File: src/rtl/seq_detect_pkg.sv
// Shared definitions for the round-robin scheduled pattern detector:
// one-hot FSM state encodings and width helpers.
package seq_detect_pkg;

    localparam int ST_W = 4;

    localparam logic [ST_W-1:0] IDLE   = 4'b0001;
    localparam logic [ST_W-1:0] LOAD   = 4'b0010;
    localparam logic [ST_W-1:0] SHIFT  = 4'b0100;
    localparam logic [ST_W-1:0] REPORT = 4'b1000;

    // CNT_W: enough bits to hold 0..WORD_W (hit count and bit index).
    function automatic int cnt_w(input int word_w);
        return $clog2(word_w + 1);
    endfunction

    // ID_W: requester index width.
    function automatic int id_w(input int num_req);
        return $clog2(num_req);
    endfunction

endpackage

File: src/rtl/seq_match_core.sv
// Bit-serial overlapping matcher: PAT_LEN-bit window, fill counter and
// combinational Mealy hit covering the bit currently being shifted in.
module seq_match_core #(
    parameter int PAT_LEN = 4
) (
    input  logic               clk,
    input  logic               reset,
    input  logic               clr,
    input  logic               shift_en,
    input  logic               bit_in,
    input  logic [PAT_LEN-1:0] pattern,
    output logic               hit
);

    localparam int FILL_W = $clog2(PAT_LEN);

    logic [PAT_LEN-2:0] window;
    logic [FILL_W-1:0]  fill;
    logic [PAT_LEN-1:0] window_nxt;

    assign window_nxt = {window, bit_in};

    // fill saturates at PAT_LEN-1: that many older bits plus bit_in make a full window
    assign hit = shift_en && (fill == FILL_W'(PAT_LEN - 1)) && (window_nxt == pattern);

    always_ff @(posedge clk) begin
        if (reset || clr) begin
            window <= '0;
            fill   <= '0;
        end else if (shift_en) begin
            window <= window_nxt[PAT_LEN-2:0];
            if (fill != FILL_W'(PAT_LEN - 1)) begin
                fill <= fill + 1'b1;
            end
        end
    end

endmodule

File: src/rtl/seq_detect_sched.sv
// Round-robin scheduler sharing one serial pattern detector among NUM_REQ requesters.
// Optional SEQ_DETECT_SCHED_HIT_MASK_EN adds a per-bit hit_mask result output.
//
// state  | meaning
// IDLE   | arbitrate; grant first req at or after rr_ptr
// LOAD   | latch granted word and pattern, clear matcher and counters
// SHIFT  | feed one bit per cycle MSB-first, WORD_W cycles
// REPORT | done pulse; results valid; advance rr_ptr on exit
module seq_detect_sched
    import seq_detect_pkg::*;
#(
    parameter int NUM_REQ = 4,
    parameter int WORD_W  = 8,
    parameter int PAT_LEN = 4
) (
    input  logic                        clk,
    input  logic                        reset,
    input  logic [NUM_REQ-1:0]          req,
    input  logic [NUM_REQ*WORD_W-1:0]   word_in,
    input  logic [PAT_LEN-1:0]          pattern,
    output logic [NUM_REQ-1:0]          gnt,
    output logic                        busy,
    output logic                        done,
    output logic [id_w(NUM_REQ)-1:0]    done_id,
    output logic [cnt_w(WORD_W)-1:0]    hit_cnt
`ifdef SEQ_DETECT_SCHED_HIT_MASK_EN
    ,
    output logic [WORD_W-1:0]           hit_mask
`endif
);

    localparam int CNT_W = cnt_w(WORD_W);
    localparam int ID_W  = id_w(NUM_REQ);

    if (PAT_LEN > WORD_W) begin : g_bad_pat_len
        $error("seq_detect_sched: PAT_LEN must not exceed WORD_W");
    end

    logic [ST_W-1:0]   state;
    logic [ST_W-1:0]   state_nxt;
    logic [ID_W-1:0]   rr_ptr;
    logic [ID_W-1:0]   pick;
    logic              pick_vld;
    logic [ID_W-1:0]   gnt_idx;
    logic [WORD_W-1:0] word_q;
    logic [PAT_LEN-1:0] pat_q;
    logic [CNT_W-1:0]  bit_cnt;
    logic [CNT_W-1:0]  hit_acc;
    logic              last_bit;
    logic              hit;
    int                idx;

    assign last_bit = (bit_cnt == '0);

    always_comb begin
        pick_vld = 1'b0;
        pick     = '0;
        idx      = 0;
        for (int i = 0; i < NUM_REQ; i++) begin
            idx = int'(rr_ptr) + i;
            if (idx >= NUM_REQ) begin
                idx = idx - NUM_REQ;
            end
            if (!pick_vld && req[ID_W'(idx)]) begin
                pick_vld = 1'b1;
                pick     = ID_W'(idx);
            end
        end
    end

    seq_match_core #(
        .PAT_LEN (PAT_LEN)
    ) u_match (
        .clk      (clk),
        .reset    (reset),
        .clr      (state == LOAD),
        .shift_en (state == SHIFT),
        .bit_in   (word_q[WORD_W-1]),
        .pattern  (pat_q),
        .hit      (hit)
    );

    always_ff @(posedge clk) begin
        if (reset) begin
            state <= IDLE;
        end else begin
            state <= state_nxt;
        end
    end

    always_comb begin
        state_nxt = state;
        case (state)
            IDLE:    if (pick_vld) state_nxt = LOAD;
            LOAD:    state_nxt = SHIFT;
            SHIFT:   if (last_bit) state_nxt = REPORT;
            REPORT:  state_nxt = IDLE;
            default: state_nxt = IDLE;
        endcase
    end

    always_comb begin
        busy = (state != IDLE);
        done = (state == REPORT);
    end

    always_ff @(posedge clk) begin
        if (reset) begin
            gnt     <= '0;
            gnt_idx <= '0;
            rr_ptr  <= '0;
            done_id <= '0;
            hit_cnt <= '0;
            word_q  <= '0;
            pat_q   <= '0;
            bit_cnt <= '0;
            hit_acc <= '0;
        end else begin
            case (state)
                IDLE: begin
                    if (pick_vld) begin
                        gnt     <= NUM_REQ'(1) << pick;
                        gnt_idx <= pick;
                    end
                end
                LOAD: begin
                    word_q  <= word_in[gnt_idx*WORD_W +: WORD_W];
                    pat_q   <= pattern;
                    bit_cnt <= CNT_W'(WORD_W - 1);
                    hit_acc <= '0;
                end
                SHIFT: begin
                    word_q  <= word_q << 1;
                    bit_cnt <= bit_cnt - 1'b1;
                    hit_acc <= hit_acc + CNT_W'(hit);
                    if (last_bit) begin
                        // include a hit landing on the final bit
                        hit_cnt <= hit_acc + CNT_W'(hit);
                        done_id <= gnt_idx;
                    end
                end
                REPORT: begin
                    gnt    <= '0;
                    rr_ptr <= (int'(gnt_idx) == NUM_REQ - 1) ? '0 : gnt_idx + 1'b1;
                end
                default: ;
            endcase
        end
    end

`ifdef SEQ_DETECT_SCHED_HIT_MASK_EN
    logic [WORD_W-2:0] mask_acc;
    logic [WORD_W-1:0] mask_nxt;

    // shift index 0 ends up in the MSB after WORD_W shifts
    assign mask_nxt = {mask_acc, hit};

    always_ff @(posedge clk) begin
        if (reset) begin
            mask_acc <= '0;
            hit_mask <= '0;
        end else if (state == LOAD) begin
            mask_acc <= '0;
        end else if (state == SHIFT) begin
            mask_acc <= mask_nxt[WORD_W-2:0];
            if (last_bit) begin
                hit_mask <= mask_nxt;
            end
        end
    end
`endif

endmodule

File: config.mk
export PLATFORM = asap7
export DESIGN_NAME = seq_detect_sched
export DESIGN_NICKNAME = d
export VERILOG_FILES = /design/src/rtl/seq_detect_pkg.sv /design/src/rtl/seq_match_core.sv /design/src/rtl/seq_detect_sched.sv
export SDC_FILE = /design/constraint.sdc
export NUM_CORES = 1
export LEC_CHECK = 0
export BUFFER_PORTS_ARGS = -buffer_cell BUFx2_ASAP7_75t_R
export CAP_MARGIN = 40
export CORE_ASPECT_RATIO = 1.75
export CORE_MARGIN = 2
export CORE_UTILIZATION = 57
export CORNER = WC
export DETAILED_ROUTE_END_ITERATION = 8
export GPL_TIMING_DRIVEN = 0
export PLACE_DENSITY_LB_ADDON = 0.08
export SETUP_SLACK_MARGIN = 30.0
export SYNTH_ARGS = -nofsm -noshare
export SYNTH_HDL_FRONTEND = slang
export SYNTH_SLANG_ARGS = --single-unit
File: constraint.sdc
# times in ps, capacitances in fF
create_clock -name clk -period 440 [get_ports clk]
set_clock_uncertainty 20 [all_clocks]
set_input_delay 66 -clock clk [delete_from_list [all_inputs] [get_ports clk]]
set_output_delay 66 -clock clk [all_outputs]
set_load 0.5 [all_outputs]
# Word-level counts from Yosys, hierarchy flattened
# Cells that the tools add are included.
[op_classes] n_addsub=11 mul=0 div_mod_pow=0 order_cmp=8 eq_ne=11 shift=2 n_mux=33 bitwise=0 n_reduce_logical=17
[ops] operator="$shiftx A32 B6 Y8" n=1
[ops] operator="$pmux W4 S2" n=3
[ops] operator="$mux W2" n=9
[ops] operator="$lt A2 B4 Y1 const B" n=4
[ops] operator="$pmux W8 S2" n=1
[ops] operator="$mux W1" n=12
[ops] operator="$mux W4" n=3
[ops] operator="$pmux W4 S3" n=1
[ops] operator="$reduce_and A2 Y1" n=5
[ops] operator="$ge A3 B3 Y1 const B" n=3
[ops] operator="$bmux W1 S2" n=4
[ops] operator="$sub A2 B1 Y2 const B" n=4
[ops] operator="$add A2 B2 Y3 const B" n=2
[ops] operator="$ne A2 B2 Y1 const B" n=3
[ops] operator="$logic_and A1 B1 Y1" n=5
[ops] operator="$add A2 B1 Y2 const B" n=2
[ops] operator="$add A4 B1 Y4" n=1
[ops] operator="$eq A4 B1 Y1 const B" n=1
[ops] operator="$eq A4 B2 Y1 const B" n=1
[ops] operator="$eq A4 B3 Y1 const B" n=1
[ops] operator="$eq A4 B4 Y1" n=1
[ops] operator="$eq A4 B4 Y1 const B" n=1
[ops] operator="$logic_not A4 Y1" n=1
[ops] operator="$ne A4 B1 Y1 const B" n=1
[ops] operator="other kinds (9)" n=12
[word_totals] reg_bits=43 latchBits=0 mem_bits_rw=0 romBits=0 inputBits=42 out_inout_bits=12 word_cells=94 memories=0

# Depth between registers and ports, before layout
[depth] ltp_word=18 depth_mapped=7 depth_no_buf=5

# Modules after synthesis
# Synthesis repeated with hierarchy kept, for this count alone.
[unflattened] hier_cells=301 hier_area_um2=36.042
[modules_own_cells] module="seq_detect_sched" n_inst=1 cells_each=271 area_per_inst_um2=32.091 seq_area_each_um2=11.081
[modules_own_cells] module="seq_match_core" n_inst=1 cells_each=30 area_per_inst_um2=3.951 seq_area_each_um2=1.458

# Least setup slack after synthesis
# No wires, ideal clock.
[synth_path] path_kind="flip-flop to flip-flop" startpoint="reg state[3]" endpoint="reg hit_cnt[0]" setup_time_ps=27.3 t_arrival_ps=366.7 required_time_ps=392.7 setup_slack_ps=26.0 path_stages_with_launch=7 path_buffers=1 period_less_slack_ps=414.0 cell_sequence="DFFHQNx1 -> NAND2x2 -> OR4x1 -> OR4x1 -> NAND2x1 -> AO32x1 -> BUFx3"
[synth_via] elab_chain_cells=4 elab_cells_between_ends=5 cone_classes="1 x add/sub; 1 x eq/ne; 3 x reduce/logical"
[synth_lines] element="start: declaration" line="seq_detect_sched.sv:39" source="logic [ST_W-1:0] state;"
[synth_lines] element="start signal: assignment" line="seq_detect_sched.sv:87" source="state <= state_nxt;"
[synth_lines] element="$eq A4 B3 Y1 *" line="seq_detect_sched.sv:77, seq_detect_sched.sv:119"
[synth_lines] element="$logic_and A1 B1 Y1 (2 in series)" line="seq_match_core.sv:24" source="assign hit = shift_en && (fill == FILL_W'(PAT_LEN - 1)) && (window_nxt == pattern);"
[synth_lines] element="$add A4 B1 Y4" line="seq_detect_sched.sv:138" source="hit_cnt <= hit_acc + CNT_W'(hit);"
[synth_lines] element="end signal: assignment" line="seq_detect_sched.sv:138"
[synth_lines] element="end: declaration" line="seq_detect_sched.sv:25" source="output logic [cnt_w(WORD_W)-1:0] hit_cnt"
# Every way passes the cells marked *; elsewhere a longest branch is shown, timed or not.
# A chain may end at the register's enable or synchronous reset.

# Worst setup path in the final report
[layout_path] startpoint="reg state[0]" endpoint="reg hit_cnt[0]"
# Same word-level chain as after synthesis.

==> metrics.log <==
INFO  metric post-route-drc-count = 0
INFO  metric rsz0062_at_grt = yes
INFO  metric cts_max_level = 2
INFO  metric critPathLaunchType = flip-flop
INFO  metric path_category_of_the_worst_min_delay_check = input pin to flip-flop
INFO  metric max_slew_headroom = 65.6%
INFO  metric die_w = 10.2 um
INFO  metric ys_seq_area_share = 32.8%
INFO  metric status = completed
INFO  metric routed_length_per_instance = 1.72 um
INFO  metric start_util = 59.4%
INFO  metric number_of_global_route_vias_before_repair = 2,856
INFO  metric clockBufferDepth = 2
INFO  metric floorplan.die_area = 151 um^2
INFO  metric cts_made_buffers = 5
INFO  metric via_per_inst = 6.38
INFO  metric postSynthCellCount = 312
INFO  metric detailroute.via_count = 2,981
INFO  metric asr_flop_ratio_synth = 0%
INFO  metric cts.reportedPaths.clkPinSlew = 61 ps
INFO  metric pre_cts_setup_slack = 4.46 ps
INFO  metric cts.root.buffer_cell = BUFx2_ASAP7_75t_R
INFO  metric final_util = 73.2%
INFO  metric worst_r2r_path_depth = 7
INFO  metric setup_violations = 0
INFO  metric drt_first_iter_violations = 49
INFO  metric finalMaxSlewViolations = 0
INFO  metric pin_count = 54
INFO  metric leakage = 0.638 uW
INFO  metric die_h = 14.8 um
INFO  metric clock-sinks = 43
INFO  metric critical_path_class = flip-flop to flip-flop
INFO  metric grt_first_pass_wirelength = 1290 um
INFO  metric grt_start_max_net_pins = 13
INFO  metric fmax = 2290 MHz
INFO  metric netlist_area = 38.2 um^2
INFO  metric share_of_layout_cells_above_drive_strength_1 = 50.6%
INFO  metric timing.critical_path.fanout_max = 4
INFO  metric tightest_slew = 110 ps
INFO  metric areaGrowthSynthToFinish = 23.3%
INFO  metric design.final.nets = 430
INFO  metric fp.coreArea = 64.3 um^2
INFO  metric drt-total-wl = 805 um
INFO  metric cellPowerDensity = 4700 mW/mm^2
INFO  metric clock_latency = 84 ps
INFO  metric cp_data_arrival_time = 483 ps
INFO  metric cap_viol_max_count = 0
INFO  metric hold_depth = 3
INFO  metric yosys_most_used_dff = DFFHQNx1_ASAP7_75t_R
INFO  metric grt.overflow.total = 0
INFO  metric io_buffer_count = 52
INFO  metric ant_nets = 0
INFO  metric finalHoldViolCount = 0
INFO  metric first_pass_iters = 3
INFO  metric vdd.ir_drop.worst = 1.38 mV
INFO  metric gp_routability_congestion = 0.528
INFO  metric diodes = 0
INFO  metric placement_rows = 39
INFO  metric finalWorstPathRequiredPeriod = 437 ps
INFO  metric global_route.usage.total = 6.49%
INFO  metric synthesis.yosys.warnings = 1
INFO  metric hold_slack = 17.1 ps
INFO  metric n_fill_cell = 334
INFO  metric detailed_place_hpwl = 625 um
INFO  metric syn-num-nets = 354
INFO  metric tritoncts = built
INFO  metric critical_path_required = 486 ps
INFO  metric yosys_register_bits = 43
INFO  metric syn_avg_cell_area = 0.122 um^2
INFO  metric post_synth_num_cell_types = 39
INFO  metric timing.critical_path.to_type = flip-flop
INFO  metric timing.final.crit_share = 99.4%
INFO  metric timing.final.ws_setup = 2.85 ps
-- registers in the layout (all words and copies together), names as in the netlist, 3 cells and up --
signal,count
word_q,8
bit_cnt,4
gnt,4
hit_acc,4
hit_cnt,4
pat_q,4
state,4
u_match.window,3
-- what timing repair did --
| item | 4_1_cts | 5_1_grt |
|---|---|---|
| setup buffers | 14 | 2 |
| cloned | 1 | 0 |
| hold buffers | 0 | 0 |
| resized for setup | 19 | 10 |
| endpoints found under the setup margin | 18 | 28 |
| pin swaps | 12 | 9 |
-- cell usage in the layout (no fill, tap or decap), types with 4 or more instances in the layout --
cell type | synthesis | layout
BUFx2_ASAP7_75t_R | 26 | 87
INVx1_ASAP7_75t_R | 46 | 44
DFFHQNx1_ASAP7_75t_R | 43 | 43
OA211x2_ASAP7_75t_R | 37 | 37
NAND2x1_ASAP7_75t_R | 31 | 31
OR3x1_ASAP7_75t_R | 14 | 14
BUFx3_ASAP7_75t_R | 3 | 11
NOR2x1_ASAP7_75t_R | 11 | 11
BUFx6f_ASAP7_75t_R | 3 | 9
AND3x1_ASAP7_75t_R | 9 | 9
OA21x2_ASAP7_75t_R | 9 | 9
AOI21x1_ASAP7_75t_R | 8 | 8
OA22x2_ASAP7_75t_R | 8 | 8
AND2x2_ASAP7_75t_R | 8 | 7
OR2x2_ASAP7_75t_R | 7 | 7
OR4x1_ASAP7_75t_R | 5 | 5
AO21x1_ASAP7_75t_R | 4 | 4
AO221x1_ASAP7_75t_R | 4 | 4
OAI21x1_ASAP7_75t_R | 4 | 4
-- final timing paths --
path	startpoint	endpoint	slack [ps]
hold reg to reg	u_match.fill[1]	u_match.fill[1]	66
hold / removal	reset	hit_cnt[3]	17
setup / recovery	state[0]	hit_cnt[0]	3
setup reg to reg	state[0]	hit_cnt[0]	3
-- metrics by stage --
stage / total power (uW) / setup TNS (ps) / instances / area (um^2)
finish: 221 / 0 / 467 / 47.1
global route: 228 / -6.82 / 467 / 47.1
CTS: 220 / -2.12 / 465 / 46.6
detailed placement: 171 / 0 / 442 / 44.3
global placement: 171 / 0 / 442 / 44.3
floorplan: 158 / 0 / 312 / 38.2
-- routing by layer --
layer  track usage, %  vias to the layer above  wire length [um]
M1                  -                     1224                 -
M2               10.9                     1571               255
M3               14.6                      147               440
M4               3.10                       39                67
M5               2.75                        0                41
M6                  0                        0                 0
M7                  0                        -                 0
-- synth_stat cells (all sizes together), types with 4 or more instances --
cell | n | area [um^2]
AND4 | 4 | 0.423
OA22 | 8 | 1.17
OA21 | 9 | 0.919
AO21 | 4 | 0.350
NOR2 | 11 | 0.962
OA211 | 37 | 4.32
AND3 | 9 | 0.787
AND2 | 9 | 0.846
OAI21 | 4 | 0.467
OR3 | 14 | 1.22
AOI21 | 8 | 0.933
OR4 | 5 | 0.510
AO221 | 4 | 0.583
OR2 | 7 | 0.612
BUF | 33 | 2.71
NAND2 | 32 | 2.86
DFFHQN | 43 | 12.5
INV | 47 | 2.07
-- cells by family (layout without fill, tap and decap cells) --
family | after synthesis | after routing | synth area share (%)
compound gates | 89 | 89 | 29.1
flops | 43 | 43 | 32.8
simple gates | 96 | 96 | 23.9
buf+inv | 80 | 157 | 12.5
xor+xnor | 4 | 4 | 1.68
-- power breakdown --
part           leakage [uW]  total (uW)  internal, uW  switching [uW]
sequential            0.111         103          99.4            3.25
combinational         0.516        70.1          37.5            32.1
clock                0.0108        48.3          20.0            28.3
total                 0.638         221           157            63.7
-- layout make-up --
type                       count  area [um^2]  share of cell area (%)
buffer                        33         3.15                    6.69
clock buffer                   8        0.714                    1.52
inverter                      47         2.10                    4.46
multi-input combinational    189         21.0                    44.5
sequential                    43         12.5                    26.6
tap                           78         2.27                    4.83
timing repair buffer          69         5.34                    11.3
-- worst max-delay path, cell delays in order (launching register included) --
cell and delay, ps:
DFFHQNx1_ASAP7_75t_R 100, BUFx3_ASAP7_75t_R 37, NAND2x2_ASAP7_75t_R 12, OR4x1_ASAP7_75t_R 68
OR4x1_ASAP7_75t_R 83, NAND2x1_ASAP7_75t_R 31, AO32x1_ASAP7_75t_R 41, BUFx3_ASAP7_75t_R 25
(Power assumes the default switching activity.)
